===== src/rtl/pll_phase_ctrl_pkg.sv =====
// rtl/pll_phase_ctrl_pkg.sv - shared types, encodings and defaults for the PLL phase stepper
package pll_phase_ctrl_pkg;

  typedef enum logic [2:0] {
    ST_WAIT_LOCK,
    ST_IDLE,
    ST_SETUP,
    ST_PULSE,
    ST_GAP
  } state_t;

  // cmd_sel encoding of the EHXPLLL output being shifted
  localparam logic [1:0] SEL_CLKOS  = 2'd0;
  localparam logic [1:0] SEL_CLKOS2 = 2'd1;
  localparam logic [1:0] SEL_CLKOS3 = 2'd2;
  localparam logic [1:0] SEL_CLKOP  = 2'd3;

  localparam int DEF_SETUP_CYCLES       = 2;
  localparam int DEF_PULSE_CYCLES       = 4;
  localparam int DEF_GAP_CYCLES         = 4;
  localparam int DEF_LOCK_STABLE_CYCLES = 16;
  localparam int DEF_PHASE_WRAP         = 104;

  // One phase step on an 8-bit position, wrapping modulo wrap
  function automatic logic [7:0] wrap_step(input logic [7:0] pos, input logic dir, input int wrap);
    logic [7:0] last;
    last = 8'(wrap - 1);
    if (dir) begin
      wrap_step = (pos == last) ? 8'd0 : pos + 8'd1;
    end else begin
      wrap_step = (pos == 8'd0) ? last : pos - 8'd1;
    end
  endfunction

endpackage


===== src/rtl/pll_phase_ctrl_lock_sync.sv =====
// rtl/pll_phase_ctrl_lock_sync.sv - PLL lock synchronizer and lock-stable counter
module pll_lock_sync #(
  parameter int LOCK_STABLE_CYCLES = 16
) (
  input  logic clk,
  input  logic reset,
  input  logic pll_locked,
  output logic locked_sync,
  output logic sync_next,
  output logic stable_next
);

  localparam int CW = $clog2(LOCK_STABLE_CYCLES + 1);

  logic          sync1;
  logic [CW-1:0] count;

  // Two-flop synchronizer plus a saturating count of consecutive locked cycles
  always_ff @(posedge clk) begin
    if (reset) begin
      sync1       <= 1'b0;
      locked_sync <= 1'b0;
      count       <= '0;
    end else begin
      sync1       <= pll_locked;
      locked_sync <= sync1;
      if (!locked_sync) begin
        count <= '0;
      end else if (count != CW'(LOCK_STABLE_CYCLES)) begin
        count <= count + CW'(1);
      end
    end
  end

  // sync_next is the value locked_sync takes next cycle; stable_next flags
  // that the count reaches its target on this edge
  assign sync_next   = sync1;
  assign stable_next = locked_sync && (count >= CW'(LOCK_STABLE_CYCLES - 1));

endmodule


===== src/rtl/pll_phase_ctrl.sv =====
// rtl/pll_phase_ctrl.sv - EHXPLLL dynamic phase-step sequencer with position tracking
import pll_phase_ctrl_pkg::*;

module pll_phase_ctrl #(
  parameter int SETUP_CYCLES       = DEF_SETUP_CYCLES,
  parameter int PULSE_CYCLES       = DEF_PULSE_CYCLES,
  parameter int GAP_CYCLES         = DEF_GAP_CYCLES,
  parameter int LOCK_STABLE_CYCLES = DEF_LOCK_STABLE_CYCLES,
  parameter int PHASE_WRAP         = DEF_PHASE_WRAP
) (
  input  logic        clk,
  input  logic        reset,
  input  logic        pll_locked,
  input  logic        cmd_valid,
  output logic        cmd_ready,
  input  logic [1:0]  cmd_sel,
  input  logic        cmd_dir,
  input  logic [7:0]  cmd_steps,
  output logic        busy,
  output logic        done,
  output logic        err,
  output logic        locked_sync,
  output logic [31:0] phase_pos,
  output logic [1:0]  pll_phasesel,
  output logic        pll_phasedir,
  output logic        pll_phasestep,
  output logic        pll_phaseloadreg
);

  state_t      state, state_n;
  logic [15:0] cnt, cnt_n;
  logic [7:0]  steps_left, steps_n;
  logic [31:0] pos_n;
  logic [1:0]  sel_n;
  logic        dir_n, done_n, err_n, busy_n, step_n, ready_n;
  logic        sync_next, stable_next;

  pll_lock_sync #(
    .LOCK_STABLE_CYCLES(LOCK_STABLE_CYCLES)
  ) u_lock_sync (
    .clk        (clk),
    .reset      (reset),
    .pll_locked (pll_locked),
    .locked_sync(locked_sync),
    .sync_next  (sync_next),
    .stable_next(stable_next)
  );

  // The phase load register is never used; the PLL keeps its configured phase
  assign pll_phaseloadreg = 1'b1;

  // Next-state and next-output logic; lock loss overrides any in-flight step
  always_comb begin
    state_n = state;
    cnt_n   = cnt + 16'd1;
    steps_n = steps_left;
    pos_n   = phase_pos;
    sel_n   = pll_phasesel;
    dir_n   = pll_phasedir;
    done_n  = 1'b0;
    err_n   = 1'b0;
    case (state)
      ST_WAIT_LOCK: begin
        cnt_n = '0;
        if (stable_next) state_n = ST_IDLE;
      end
      ST_IDLE: begin
        cnt_n = '0;
        if (!locked_sync) begin
          state_n = ST_WAIT_LOCK;
        end else if (cmd_valid && cmd_ready) begin
          sel_n   = cmd_sel;
          dir_n   = cmd_dir;
          steps_n = cmd_steps;
          if (cmd_steps == 8'd0) done_n = 1'b1;
          else                   state_n = ST_SETUP;
        end
      end
      ST_SETUP: begin
        if (cnt == 16'(SETUP_CYCLES - 1)) begin
          state_n = ST_PULSE;
          cnt_n   = '0;
        end
      end
      ST_PULSE: begin
        if (cnt == 16'(PULSE_CYCLES - 1)) begin
          state_n = ST_GAP;
          cnt_n   = '0;
          steps_n = steps_left - 8'd1;
          pos_n[{pll_phasesel, 3'b000} +: 8] =
            wrap_step(phase_pos[{pll_phasesel, 3'b000} +: 8], pll_phasedir, PHASE_WRAP);
        end
      end
      ST_GAP: begin
        if (cnt == 16'(GAP_CYCLES - 1)) begin
          cnt_n = '0;
          if (steps_left == 8'd0) begin
            state_n = ST_IDLE;
            done_n  = 1'b1;
          end else begin
            state_n = ST_PULSE;
          end
        end
      end
      default: state_n = ST_WAIT_LOCK;
    endcase
    if ((state == ST_SETUP || state == ST_PULSE || state == ST_GAP) && !locked_sync) begin
      state_n = ST_WAIT_LOCK;
      cnt_n   = '0;
      steps_n = steps_left;
      pos_n   = phase_pos;
      done_n  = 1'b0;
      err_n   = 1'b1;
    end
    busy_n  = (state_n == ST_SETUP) || (state_n == ST_PULSE) || (state_n == ST_GAP);
    step_n  = (state_n != ST_PULSE);
    ready_n = (state_n == ST_IDLE) && sync_next;
  end

  // State and registered outputs
  always_ff @(posedge clk) begin
    if (reset) begin
      state         <= ST_WAIT_LOCK;
      cnt           <= '0;
      steps_left    <= '0;
      phase_pos     <= '0;
      pll_phasesel  <= '0;
      pll_phasedir  <= 1'b0;
      pll_phasestep <= 1'b1;
      busy          <= 1'b0;
      done          <= 1'b0;
      err           <= 1'b0;
      cmd_ready     <= 1'b0;
    end else begin
      state         <= state_n;
      cnt           <= cnt_n;
      steps_left    <= steps_n;
      phase_pos     <= pos_n;
      pll_phasesel  <= sel_n;
      pll_phasedir  <= dir_n;
      pll_phasestep <= step_n;
      busy          <= busy_n;
      done          <= done_n;
      err           <= err_n;
      cmd_ready     <= ready_n;
    end
  end

endmodule

===== config.mk =====
export PLATFORM = asap7
export DESIGN_NAME = pll_phase_ctrl
export DESIGN_NICKNAME = d
export VERILOG_FILES = /design/src/rtl/pll_phase_ctrl_pkg.sv /design/src/rtl/pll_phase_ctrl_lock_sync.sv /design/src/rtl/pll_phase_ctrl.sv
export SDC_FILE = /design/constraint.sdc
export NUM_CORES = 1
export LEC_CHECK = 0
export BUFFER_PORTS_ARGS = -buffer_cell BUFx2_ASAP7_75t_R
export CAP_MARGIN = 20
export CORE_MARGIN = 1.5
export CORE_UTILIZATION = 55
export CORNER = TC
export CTS_BUF_LIST = BUFx8_ASAP7_75t_R
export DETAILED_ROUTE_END_ITERATION = 8
export GPL_ROUTABILITY_DRIVEN = 0
export MAX_ROUTING_LAYER = M5
export PLACE_DENSITY = 0.77
export SYNTH_ARGS = -nofsm -noshare
export SYNTH_HDL_FRONTEND = slang
export SYNTH_SLANG_ARGS = --single-unit

===== constraint.sdc =====
# times in ps, capacitances in fF
create_clock -name clk -period 450 [get_ports clk]
set_input_delay 67.5 -clock clk [delete_from_list [all_inputs] [get_ports clk]]
set_output_delay 67.5 -clock clk [all_outputs]
set_load 3 [all_outputs]

===== asap7_excerpts/config.mk =====
# Excerpt of asap7/config.mk
# The design's config.mk overrides what is set with ?=.
export DONT_USE_CELLS          = *x1p*_ASAP7* *xp*_ASAP7*
export DONT_USE_CELLS          += SDF* ICG*
export PLACE_DENSITY ?= 0.60
export MIN_ROUTING_LAYER       ?= M2
export MIN_CLK_ROUTING_LAYER   ?= M4
export MAX_ROUTING_LAYER       ?= M7

===== asap7_excerpts/tech.lef =====
# Excerpt of asap7/lef/asap7_tech_1x_201209.lef
LAYER M1
  TYPE ROUTING ;
  DIRECTION VERTICAL ;
  PITCH 0.036 ;
  WIDTH 0.018 ;
END M1
LAYER M2
  TYPE ROUTING ;
  DIRECTION HORIZONTAL ;
  WIDTH 0.018 ;
  PITCH 0.045 0.036 ;
END M2
LAYER M3
  TYPE ROUTING ;
  DIRECTION VERTICAL ;
  PITCH 0.036 ;
  WIDTH 0.018 ;
END M3
LAYER M4
  TYPE ROUTING ;
  DIRECTION HORIZONTAL ;
  PITCH 0.048 ;
  WIDTH 0.024 ;
END M4
LAYER M5
  TYPE ROUTING ;
  DIRECTION VERTICAL ;
  PITCH 0.048 ;
  WIDTH 0.024 ;
END M5
LAYER M6
  TYPE ROUTING ;
  DIRECTION HORIZONTAL ;
  PITCH 0.064 ;
  WIDTH 0.032 ;
END M6
LAYER M7
  TYPE ROUTING ;
  DIRECTION VERTICAL ;
  PITCH 0.064 ;
  WIDTH 0.032 ;
  TYPE ROUTING ;
  DIRECTION VERTICAL ;
END M7
# Excerpt of asap7/lef/asap7sc7p5t_28_R_1x_220121a.lef
SITE asap7sc7p5t
  CLASS CORE ;
  SIZE 0.054 BY 0.270 ;
END asap7sc7p5t

===== asap7_excerpts/setRC.tcl =====
# Excerpt of asap7/setRC.tcl
# Resistance in kohm and capacitance in fF, per um of wire. Final timing uses extracted values instead.
set_layer_rc -layer M2 -resistance 4.62311E-02 -capacitance 1.84542E-01
set_layer_rc -layer M3 -resistance 3.63251E-02 -capacitance 1.53955E-01
set_layer_rc -layer M4 -resistance 2.03083E-02 -capacitance 1.89434E-01
set_layer_rc -layer M5 -resistance 1.93005E-02 -capacitance 1.71593E-01
set_layer_rc -layer M6 -resistance 1.18619E-02 -capacitance 1.76146E-01
set_layer_rc -layer M7 -resistance 1.25311E-02 -capacitance 1.47030E-01
set_wire_rc -signal -resistance 3.23151E-02 -capacitance 1.73323E-01
set_wire_rc -clock -resistance 5.13971E-02 -capacitance 1.44549E-01

===== asap7_excerpts/cells.lib =====
/* Parts of the Liberty data used for synthesis and timing (excerpt, values as in the source).
   Cells: for some kinds of gate, the type with the most total area after synthesis of the first
   run. It also covers part of the worst setup path after layout of the first run. Delay tables are
   given for some arcs of that path. Units and nominal conditions, the same in each file, are given
   once. Everything else is left out. */
/* asap7/lib/NLDM/asap7sc7p5t_AO_RVT_TT_nldm_211120.lib.gz */
library (asap7sc7p5t_AO_RVT_TT_nldm_211120) {
  delay_model : table_lookup;
  capacitive_load_unit (1,ff);
  leakage_power_unit : "1pW";
  time_unit : "1ps";
  voltage_unit : "1V";
  nom_temperature : 25;
  nom_voltage : 0.7;
  operating_conditions (PVT_0P7V_25C) {
    process : 1;
    temperature : 25;
    voltage : 0.7;
  }
  cell (AO21x1_ASAP7_75t_R) {
    area : 0.08748;
    leakage_power () {
      value : 121.333;
    }
    pin (Y) {
      direction : output;
      function : "(A1 * A2) + (B)";
      max_capacitance : 46.08;
    }
    pin (A1) {
      direction : input;
      capacitance : 0.556025;
    }
    pin (A2) {
      direction : input;
      capacitance : 0.57002;
    }
    pin (B) {
      direction : input;
      capacitance : 0.570737;
    }
  }
}
/* asap7/lib/NLDM/asap7sc7p5t_OA_RVT_TT_nldm_211120.lib.gz */
library (asap7sc7p5t_OA_RVT_TT_nldm_211120) {
  cell (OA211x2_ASAP7_75t_R) {
    area : 0.11664;
    leakage_power () {
      value : 158.446;
    }
    pin (Y) {
      direction : output;
      function : "(A1 * B * C) + (A2 * B * C)";
      max_capacitance : 92.16;
    }
    pin (A1) {
      direction : input;
      capacitance : 0.488092;
    }
    pin (A2) {
      direction : input;
      capacitance : 0.516908;
    }
    pin (B) {
      direction : input;
      capacitance : 0.393812;
    }
    pin (C) {
      direction : input;
      capacitance : 0.404454;
    }
  }
}
/* asap7/lib/NLDM/asap7sc7p5t_SEQ_RVT_TT_nldm_220123.lib */
library (asap7sc7p5t_SEQ_RVT_TT_nldm_220123) {
  lu_table_template (delay_template_7x7) {
    variable_1 : input_net_transition;
    variable_2 : total_output_net_capacitance;
  }
  cell (DFFHQNx1_ASAP7_75t_R) {
    area : 0.2916;
    leakage_power () {
      value : 229.737;
    }
    pin (QN) {
      direction : output;
      function : "IQN";
      max_capacitance : 46.08;
      timing () {
        related_pin : "CLK";
        timing_sense : non_unate;
        timing_type : rising_edge;
        cell_fall (delay_template_7x7) {
          index_1 ("5, 10, 20, 40, 80, 160, 320");
          index_2 ("0.72, 1.44, 2.88, 5.76, 11.52, 23.04, 46.08");
          values ( \
            "45.3965, 50.6291, 58.9449, 71.3712, 92.0028, 130.155, 205.035", \
            "47.1353, 52.3665, 60.6831, 73.1098, 93.7363, 131.906, 206.78", \
            "50.4067, 55.6394, 63.9543, 76.3841, 97.0178, 135.181, 210.049", \
            "56.0443, 61.2689, 69.5821, 82.014, 102.663, 140.816, 215.688", \
            "63.7522, 69.0054, 77.3232, 89.7627, 110.403, 148.556, 223.446", \
            "74.2208, 79.4393, 87.7537, 100.194, 120.85, 159.017, 233.905", \
            "88.24, 93.4425, 101.744, 114.199, 134.848, 173.039, 247.907" \
          );
        }
      }
    }
    pin (CLK) {
      direction : input;
      capacitance : 0.474736;
    }
    pin (D) {
      direction : input;
      capacitance : 0.558822;
    }
    ff (IQN,IQNN) {
      clocked_on : "CLK";
      next_state : "!D";
    }
  }
}
/* asap7/lib/NLDM/asap7sc7p5t_SIMPLE_RVT_TT_nldm_211120.lib.gz */
library (asap7sc7p5t_SIMPLE_RVT_TT_nldm_211120) {
  lu_table_template (delay_template_7x7_x1) {
    variable_1 : input_net_transition;
    variable_2 : total_output_net_capacitance;
  }
  cell (AND2x2_ASAP7_75t_R) {
    area : 0.08748;
    leakage_power () {
      value : 149.786;
    }
    pin (Y) {
      direction : output;
      function : "(A * B)";
      max_capacitance : 92.16;
    }
    pin (A) {
      direction : input;
      capacitance : 0.483326;
    }
    pin (B) {
      direction : input;
      capacitance : 0.526322;
    }
  }
  cell (NAND2x1_ASAP7_75t_R) {
    area : 0.08748;
    leakage_power () {
      value : 91.2355;
    }
    pin (Y) {
      direction : output;
      function : "(!A) + (!B)";
      max_capacitance : 46.08;
    }
    pin (A) {
      direction : input;
      capacitance : 0.990183;
    }
    pin (B) {
      direction : input;
      capacitance : 0.990331;
    }
  }
  cell (OR3x1_ASAP7_75t_R) {
    area : 0.08748;
    pin (Y) {
      direction : output;
      function : "(A) + (B) + (C)";
      max_capacitance : 46.08;
      timing () {
        related_pin : "C";
        timing_sense : positive_unate;
        timing_type : combinational;
        cell_fall (delay_template_7x7_x1) {
          index_1 ("5, 10, 20, 40, 80, 160, 320");
          index_2 ("0.72, 1.44, 2.88, 5.76, 11.52, 23.04, 46.08");
          values ( \
            "27.9606, 31.5357, 37.4773, 47.77, 66.8839, 104.335, 178.991", \
            "29.074, 32.6708, 38.621, 48.8835, 68.0187, 105.477, 180.134", \
            "31.1625, 34.7543, 40.6799, 50.9759, 70.111, 107.56, 182.219", \
            "34.8504, 38.4776, 44.4442, 54.7112, 73.8859, 111.315, 185.969", \
            "40.131, 43.9123, 50.0861, 60.5315, 79.814, 117.305, 191.944", \
            "47.9471, 51.9898, 58.5046, 69.3361, 88.8213, 126.511, 201.259", \
            "60.1479, 64.6324, 71.6151, 82.9485, 102.859, 140.383, 215.225" \
          );
        }
      }
    }
    pin (A) {
      direction : input;
      capacitance : 0.591509;
    }
    pin (B) {
      direction : input;
      capacitance : 0.553062;
    }
    pin (C) {
      direction : input;
      capacitance : 0.553348;
    }
  }
}

=== After elaboration in Yosys (flattened, before gate mapping) ===
Index checks and enable logic that the tools add are counted.

* $add $sub $neg: 6
* Order comparisons: 1
* Equal/unequal tests: 16
* Shift operators: 3
* Multiplexer cells: 30
* Bitwise operators: 2
* Reductions and logical operators: 21

{| class="wikitable"
|+ Operators by type and width
! cell !! number
|-
| 8-bit 2-to-1 mux || 8
|-
| 16-bit case mux with 3 select lines || 1
|-
| 32-bit bitwise mux || 1
|-
| 16-bit 2-to-1 mux || 2
|-
| 8-bit by 7-bit variable shift with 32-bit output (first input constant) || 1
|-
| 32-bit by 6-bit variable part select with 8-bit output || 1
|-
| 8-bit by 7-bit variable part select with 32-bit output || 1
|-
| 8-bit zero test || 3
|-
| 3-bit 2-to-1 mux || 8
|-
| 16-bit by 1-bit adder with 16-bit output (second input constant) || 1
|-
| 16-bit by 1-bit == test with 1-bit output (second input constant) || 1
|-
| 16-bit by 2-bit == test with 1-bit output (second input constant) || 1
|-
| 8-bit case mux with 2 select lines || 1
|-
| 8-bit by 1-bit subtractor with 8-bit output (second input constant) || 2
|-
| 3-bit case mux with 5 select lines || 1
|-
| 3-bit by 2-bit == test with 1-bit output (second input constant) || 4
|-
| 8-bit by 1-bit adder with 8-bit output (second input constant) || 1
|-
| 8-bit by 7-bit == test with 1-bit output (second input constant) || 1
|-
| 2-bit OR reduction || 4
|-
| 5-bit negator with 7-bit output || 1
|-
| 3-bit by 1-bit == test with 1-bit output (second input constant) || 2
|-
| 3-bit == test (second input constant) || 2
|-
| 1-bit 2-to-1 mux || 6
|-
| 3-bit AND reduction || 2
|-
| other kinds (15) || 23
|}

* Register bits after elaboration: 74
* Input port bits: 15
* Logic and storage cells: 93

=== Depth between registers and ports, before layout ===
Gate-level depths: netlist of the first run.

* Word-level depth: 9
* Gate-level depth with buffers: 9
* Gate-level depth less buffers: 7

=== Cells and area by module ===
Synthesis of the first run repeated with hierarchy kept, for this count alone.

* Cells, all modules: 490
* Area, all modules: 60.274 µm²

{| class="wikitable"
|+ By module, submodules not included
! module !! times used !! cells an instance !! area each (µm²)
|-
| pll_phase_ctrl || 1 || 461 || 56.279
|-
| pll_lock_sync || 1 || 29 || 3.995
|}

=== Least setup slack after synthesis of the first run ===
No wires, ideal clock.

* Path type: flip-flop to flip-flop
* Start: reg cnt[1]
* End: reg cnt[15]
* Arrival time: 359.7 ps
* Slack: 73.0 ps
* Cell stages (with the launch flop): 8
* Path through: DFFHQNx1 -> OR5x1 -> OR3x1 -> OR5x1 -> OR3x1 -> OR3x1 -> XOR2x2 -> AND2x2

* Longest elaborated chain between the ends: 3
* Elaborated cells on any way between the ends: 6

{| class="wikitable"
|+ RTL lines
! element !! line !! text
|-
| start, declared || pll_phase_ctrl.sv:31 || <nowiki>logic [15:0] cnt, cnt_n;</nowiki>
|-
| start signal, assigned || pll_phase_ctrl.sv:136 || <nowiki>cnt <= cnt_n;</nowiki>
|-
| 16-bit by 1-bit adder with 16-bit output, or another cell as far along || pll_phase_ctrl.sv:55 || <nowiki>cnt_n = cnt + 16'd1;</nowiki>
|-
| 16-bit 2-to-1 mux (on tied branches) || pll_phase_ctrl.sv:86, pll_phase_ctrl.sv:95, pll_phase_ctrl.sv:80 ||
|-
| 16-bit case mux with 3 select lines (*) || pll_phase_ctrl.sv:62 || <nowiki>case (state)</nowiki>
|}

Every way passes the cells marked *; elsewhere a longest branch is shown, timed or not.
A chain may end at the register's enable or synchronous reset.

=== Worst setup path in the final report of the first run ===
Ends and elaborated chain as after synthesis.

=== The excerpt's cells in the synthesized netlist of the first run ===
{| class="wikitable"
|+ Cells by type
! cell !! number !! area (µm²)
|-
| DFFHQNx1 || 74 || 21.578
|-
| AND2x2 || 45 || 3.937
|-
| NAND2x1 || 35 || 3.062
|-
| AO21x1 || 31 || 2.712
|-
| OA211x2 || 21 || 2.449
|-
| OR3x1 || 16 || 1.400
|-
| types not in the excerpt (31) || 282 || 28.402
|-
| total || 504 || 63.540
|}

=== Slew, load and delay along the final worst setup path of the first run ===
Loads are pin plus wire capacitance. Wire resistance can move a delay away from a plain table lookup.

* Path type: flip-flop to flip-flop
* Clock arrival at the launching flip-flop: 53.2 ps

{| class="wikitable"
|+ Arc by arc
! cell !! pins !! edges !! input wire delay (ps) !! slew at the input (ps) !! output load (fF) !! arc delay (ps)
|-
| DFFHQNx1 || CLK to QN || rise to fall || 0.0 || 15.4 || 5.18 || 72.1
|-
| OR5x1 || B to Y || fall to fall || 0.7 || 51.9 || 2.92 || 62.0
|-
| OR3x1 || C to Y || fall to fall || 0.4 || 32.9 || 3.42 || 44.9
|-
| OR5x1 || E to Y || fall to fall || 0.4 || 31.2 || 3.35 || 63.9
|-
| OR3x1 || C to Y || fall to fall || 0.3 || 35.9 || 3.04 || 44.2
|-
| OR3x1 || C to Y || fall to fall || 0.2 || 28.5 || 1.64 || 37.1
|-
| XOR2x2 || B to Y || fall to rise || 0.1 || 18.9 || 0.73 || 35.5
|-
| AND2x2 || B to Y || rise to rise || 0.1 || 9.8 || 0.65 || 19.0
|}

* Arrival time: 433.7 ps
* Required time: 491.7 ps
* Slack: 58.0 ps

==> impl_metrics.env, run 1 <==
export IMPL_total_power_mw=0.356
export IMPL_max_vdd_ir_drop_uv=3560
export IMPL_worst_pin_slew_ps=215
export IMPL_grtUsageTotal=0.105
export IMPL_hp_class="input port to register"
export IMPL_finClkSkew_ps=3.34
export IMPL_post_dp_hpwl_um=955
export IMPL_htreeDepth=3
export IMPL_ctsHoldBuffers=0
export IMPL_final_common_cell="DFFHQNx1"
export IMPL_cts_resized=0
export IMPL_io_pins=57
export IMPL_p_leak_nw=74.7
export IMPL_grt_pass1_vias=4390
export IMPL_synth_compound_area_frac=0.255
export IMPL_initial_core_util=0.564
export IMPL_vias=4605
export IMPL_drt_iter0_drc=81
export IMPL_clkSinkCount=74
export IMPL_r2r_start="cnt[1]"
export IMPL_clkSlewWorstSetupHoldPaths_ps=16
export IMPL_synth_seq_cells=74
export IMPL_n_antenna_cell=0
export IMPL_fillers=566
export IMPL_end_kind="register"
export IMPL_drive_above_1_share=0.374
export IMPL_yosys_warnings=1
export IMPL_synth_fa_ha_area_frac=0
export IMPL_use_m2=0.161
export IMPL_fmax_mhz=2550
export IMPL_final_cell_mix="DFFHQNx1, INVx1, BUFx2"
export IMPL_critPathKind="register to register"
export IMPL_drt_wl_total_um=1250
export IMPL_synth_comb_area_leader="simple AND/OR/NAND/NOR gates"
export IMPL_port_buffers=55
export IMPL_final_net_count=566
export IMPL_worstPathMaxFanout=6
export IMPL_hold_viol=0
export IMPL_post_route_min_period_ps=392
export IMPL_yosysUniqueCellTypes=37
export IMPL_die_y_um=13.7
export IMPL_critPathRequiredTime_ps=492
export IMPL_route_detailed_drc=0
export IMPL_slew_headroom=0.327
export IMPL_setup_ws_ps=58.0
export IMPL_clk_path_buf_depth=2
export IMPL_die_area_um2=189
export IMPL_pwr_density_cell_nw_per_um2=5050
export IMPL_insertion_delay_ps=54
export IMPL_drtPass1Iterations=2
export IMPL_synthSimpleGateAreaFrac=0.295
export IMPL_synth_cells=504
export IMPL_grt_pass1_wl_um=2030
export IMPL_critical_path_startpoint="cnt[1]"
export IMPL_critPathLaunchType="register"
export IMPL_chipWidth_um=13.7
export IMPL_detail_route_antenna_nets=0
export IMPL_post_cts_repair_setup_buffers=0
export IMPL_worstHoldStart="pll_locked"
export IMPL_grtUsagem4=0.0212
export IMPL_use_m3=0.179
export IMPL_viasPerCell=7.26
export IMPL_row_count=39
export IMPL_final_util=0.627
export IMPL_synth_seq_area_share=0.340
export IMPL_post_route_period_util=0.871
export IMPL_drv_slew=0
export IMPL_grt_overflow=0
export IMPL_syn_area_per_cell_um2=0.126
export IMPL_status="complete, no violations"
export IMPL_core_um2=113
export IMPL_setup_viol=0
export IMPL_synth_fp_nets=519
export IMPL_wl_per_cell_um=1.97
export IMPL_cap_violations=0
export IMPL_grt_max_degree=33
export IMPL_final_setup_tns_ps=0
export IMPL_numCtsBuffers=9
export IMPL_syn_to_final_growth_pct=11.1
export IMPL_root_buffer="BUFx8"
export IMPL_hold_ws_ps=32.1
export IMPL_rsz0062_at_grt="no"
export IMPL_synth_xor_area_share=0.0404
export IMPL_cp_arrival_ps=434
export IMPL_cts_tree="built"
export IMPL_grt_busiest_layer="M3"
export IMPL_netlist_area_um2=63.5
export IMPL_dpl_worst_slack_ps=55.7
==> cells in the mapped netlist <==
master,number,area (um2)
AND2x2,45,3.94
AND3x1,33,2.89
AND4x1,21,2.14
AND5x1,3,0.350
AO211x2,11,2.57
AO21x1,31,2.71
AO221x1,1,0.146
AO22x1,1,0.131
AO31x2,1,0.233
AO32x1,1,0.117
AOI211x1,8,1.40
AOI21x1,15,1.75
AOI22x1,3,0.437
BUFx2,23,1.68
BUFx3,2,0.175
BUFx4f,1,0.117
BUFx6f,1,0.146
DFFHQNx1,74,21.6
INVx1,53,2.32
NAND2x1,35,3.06
NAND3x1,2,0.321
NOR2x1,23,2.01
NOR3x1,1,0.160
OA211x2,21,2.45
OA21x2,22,2.25
OA222x2,2,0.350
OA22x2,1,0.146
OA31x2,1,0.219
OAI21x1,6,0.700
OAI22x1,4,0.583
OR2x2,11,0.962
OR3x1,16,1.40
OR4x1,9,0.919
OR5x1,5,0.583
TIEHIx1,1,0.0437
XNOR2x2,10,1.60
XOR2x2,6,0.962
==> report_power, final <==
group / leakage (nW) / internal (mW) / switching [mW]
clock network: 2.80 / 0.0799 / 0.0725
registers: 16.2 / 0.195 / 0.000464
logic: 55.7 / 0.00310 / 0.00474
total: 74.7 / 0.278 / 0.0777
==> path summary, 6_finish.rpt <==
kind                                           endpoint  slack (ps)  cells after the start
worst max register to register                  cnt[15]          58                      7
worst min-delay path              u_lock_sync.sync_next          32                      2
worst min register to register  u_lock_sync.locked_sync          57                      1
worst max-delay path                            cnt[15]          58                      7
==> cells by family (layout without fill, tap and decap cells) <==
family	count (synthesis)	count (layout)
and+or+nand+nor	204	204
AOI/OAI and AO/OA	129	129
buffers and inverters	80	132
DFF	74	74
xor gates and xnor gates	16	16
other	1	1
==> critical path: stages, from the launching register on <==
cell	delay (ps)
DFFHQNx1	72
OR5x1	62
OR3x1	45
OR5x1	64
OR3x1	44
OR3x1	37
XOR2x2	35
AND2x2	19
==> metrics by stage <==
step,area (um2),cells
after floorplan,63.5,504
after global routing,70.6,634
after CTS,70.6,634
after global placement,68.4,618
final,70.6,634
after detailed placement,68.4,618
==> layout make-up <==
cell class / instances / area (um2) / share of cell area
clock buffers: 10 / 1.75 / 0.0248
clock inverters: 6 / 0.408 / 0.00579
inverters: 53 / 2.32 / 0.0329
multi-input cells: 349 / 37.5 / 0.531
flip-flops and latches: 74 / 21.6 / 0.306
well taps: 78 / 2.27 / 0.0322
tie cells: 1 / 0.0437 / 0.000620
repair buffers: 63 / 4.71 / 0.0667
==> sequential cells by signal, indices dropped and copies added, names as in the netlist, 2 cells and up <==
name	flops
cnt	16
pll_phasesel	2
steps_left	8
state	3
phase_pos	32
u_lock_sync.count	5
==> layer usage <==
layer / share of wire / wire [um]
M2: 0.36 / 453
M3: 0.53 / 659
M4: 0.071 / 89
M5: 0.040 / 50
M6: 0 / 0
M7: 0 / 0
No activity file was read; power rests on OpenSTA's default activity.
==> run 2: changes to the inputs <==
--- a/config.mk
+++ b/config.mk
@@ -5,6 +5,7 @@
 export SDC_FILE = /design/constraint.sdc
 export NUM_CORES = 1
 export LEC_CHECK = 0
+export ABC_AREA = 1
 export BUFFER_PORTS_ARGS = -buffer_cell BUFx2_ASAP7_75t_R
 export CAP_MARGIN = 20
 export CORE_MARGIN = 1.5
==> impl_metrics.env, run 2 <==
export IMPL_dp_cells=645
export IMPL_cap_violations=0
export IMPL_finClkSkew_ps=3.19
export IMPL_end_kind="register"
export IMPL_synth_seq_cells=74
export IMPL_netSwitchingFraction=0.223
export IMPL_route_detailed_drc=0
export IMPL_max_stage_delay_ps=111
export IMPL_drv_slew=0
export IMPL_ys_flop_type="DFFHQNx1"
export IMPL_n_antenna_cell=0
export IMPL_post_cts_repair_setup_buffers=0
export IMPL_stdcell_count=661
export IMPL_synth_cells=522
export IMPL_critPathLaunchType="register"
export IMPL_post_route_period_util=0.829
export IMPL_p_seq_frac=0.529
export IMPL_top_regs="phase_pos: 32 flops, cnt: 16 flops, steps_left: 8 flops"
export IMPL_fillers=593
export IMPL_p_int_mw=0.287
export IMPL_critPathRequiredTime_ps=490
export IMPL_r2r_slack_ps=77
export IMPL_htreeDepth=3
export IMPL_critical_path_startpoint="pll_phasesel[1]"
export IMPL_rsz0062_at_grt="no"
export IMPL_grt_overflow=0
export IMPL_worstHoldStart="pll_locked"
export IMPL_fmax_mhz=2680
export IMPL_pwr_density_cell_nw_per_um2=5260
export IMPL_grtUsageTotal=0.104
export IMPL_drtPass1Iterations=3
export IMPL_post_route_min_period_ps=373
export IMPL_clkPwrFrac=0.447
export IMPL_setup_viol=0
export IMPL_yosysMostFrequentCell="INVx1"
export IMPL_combPwrFrac=0.024
export IMPL_largest_reg_flops=32
export IMPL_status="complete, no violations"
export IMPL_hp_class="input port to register"
export IMPL_syn_to_final_growth_pct=12.3
export IMPL_core_um2=112
export IMPL_critPathKind="register to register"
export IMPL_grt_pass1_wl_um=1920
export IMPL_slew_headroom=0.564
export IMPL_seqCellArea_um2=21.6
export IMPL_async_reset_ff_frac=0
export IMPL_cp_top_family="simple AND/OR/NAND/NOR gates"
export IMPL_synth_top_cell_area_share=0.345
export IMPL_insertion_delay_ps=54
export IMPL_cp_slowest_cell="DFFHQNx1"
export IMPL_p_leak_nw=70.1
export IMPL_cp_arrival_ps=413
export IMPL_cts_resized=0
export IMPL_yosys_warnings=1
export IMPL_detail_route_antenna_nets=0
export IMPL_synth_fp_nets=537
export IMPL_synth_area_top_cells="DFFHQNx1, AOI21x1, AO21x1"
export IMPL_final_common_cell="INVx1"
export IMPL_ctsHoldBuffers=0
export IMPL_multi_input_area_um2=35.1
export IMPL_port_buffers=55
export IMPL_drt_wl_total_um=1180
export IMPL_synthTopCellsByCount="INVx1, DFFHQNx1, AO21x1, AOI21x1, NAND2x1"
export IMPL_netlist_area_um2=62.6
export IMPL_max_vdd_ir_drop_uv=2190
export IMPL_synth_seq_area_share=0.345
export IMPL_die_y_um=13.7
export IMPL_row_count=39
export IMPL_io_pins=57
export IMPL_r2r_start="pll_phasesel[1]"
export IMPL_critical_path_cell_chain="NOR2x2, INVx2, OAI22x1, NOR2x1, NOR2x1, NAND3x1, OAI21x1, AOI21x1, NOR2x2, AOI21x1"
export IMPL_wl_per_cell_um=1.79
export IMPL_numCtsBuffers=9
export IMPL_clkSinkCount=74
export IMPL_grt_max_degree=42
export IMPL_clk_path_buf_depth=2
export IMPL_yosysUniqueCellTypes=35
export IMPL_vias=4297
export IMPL_worstPathMaxFanout=8
export IMPL_cp_num_buf_inv=1
export IMPL_die_area_um2=187
export IMPL_switchingPower_mw=0.0825
export IMPL_regMostFlops="phase_pos"
export IMPL_grt_pass1_vias=4107
export IMPL_chipWidth_um=13.7
export IMPL_final_net_count=593
export IMPL_drt_iter0_drc=49
export IMPL_yosysTopAreaCell="DFFHQNx1"
export IMPL_worst_pin_slew_ps=139
export IMPL_syn_area_per_cell_um2=0.120
export IMPL_final_setup_tns_ps=0
export IMPL_final_cell_mix="INVx1, DFFHQNx1, BUFx2"
export IMPL_hold_viol=0
export IMPL_initial_core_util=0.559
export IMPL_post_dp_hpwl_um=916
export IMPL_cts_tree="built"
export IMPL_root_buffer="BUFx8"
export IMPL_viasPerCell=6.50
export IMPL_clkSlewWorstSetupHoldPaths_ps=17
export IMPL_drive_above_1_share=0.276
==> run 2: final cells by class <==
| type | count | share of cell area |
|---|---|---|
| clock buffer | 11 | 0.0274 |
| clock inverter | 5 | 0.00913 |
| inverter | 97 | 0.0635 |
| multi-input combinational | 337 | 0.499 |
| sequential | 74 | 0.307 |
| tap | 78 | 0.0324 |
| tie | 1 | 0.000623 |
| timing repair buffer | 58 | 0.0608 |
==> run 2: cells by family after synthesis <==
family,Yosys count,synth area share
AO/OA/AOI/OAI,148,0.254
buffers and inverters,110,0.0939
other,1,0.000699
flip-flops,74,0.345
XOR/XNOR,11,0.0284
AND/OR/NAND/NOR,178,0.278
==> run 2: per-layer routing <==
layer	routed length (um)	track usage
M2	472	0.181
M3	589	0.165
M4	91	0.0188
M5	30	0.0222
M6	0	-
M7	0	-
==> run 2: final timing paths <==
path	end	depth (start not counted)
worst max-delay path	phase_pos[14]	10
worst min-delay path	u_lock_sync.sync_next	2
worst max register to register	phase_pos[14]	10
worst min register to register	u_lock_sync.locked_sync	1
==> run 2: per-stage QoR <==
step	instance area [um2]	hold slack [ps]	util	total power, mW	setup WS [ps]
floorplan	62.6	53.0	-	0.208	130
global placement	67.7	54.6	0.604	0.211	85.0
detailed placement	67.7	54.3	0.604	0.211	76.5
CTS	70.3	32.0	0.627	0.371	79.0
global route	70.3	30.6	0.627	0.377	59.0
finish	70.3	32.3	0.627	0.370	76.8
==> run 2: power groups by stage <==
| stage | Combinational [mW] | Sequential (mW) | Clock [mW] |
|---|---|---|---|
| 3_3_place_gp | 0.00875 | 0.202 | 0 |
| 6_report | 0.00880 | 0.196 | 0.165 |
| 2_1_floorplan | 0.00614 | 0.202 | 0 |
| 3_5_place_dp | 0.00878 | 0.202 | 0 |
| 5_1_grt | 0.00923 | 0.195 | 0.172 |
| 4_1_cts | 0.00881 | 0.196 | 0.167 |
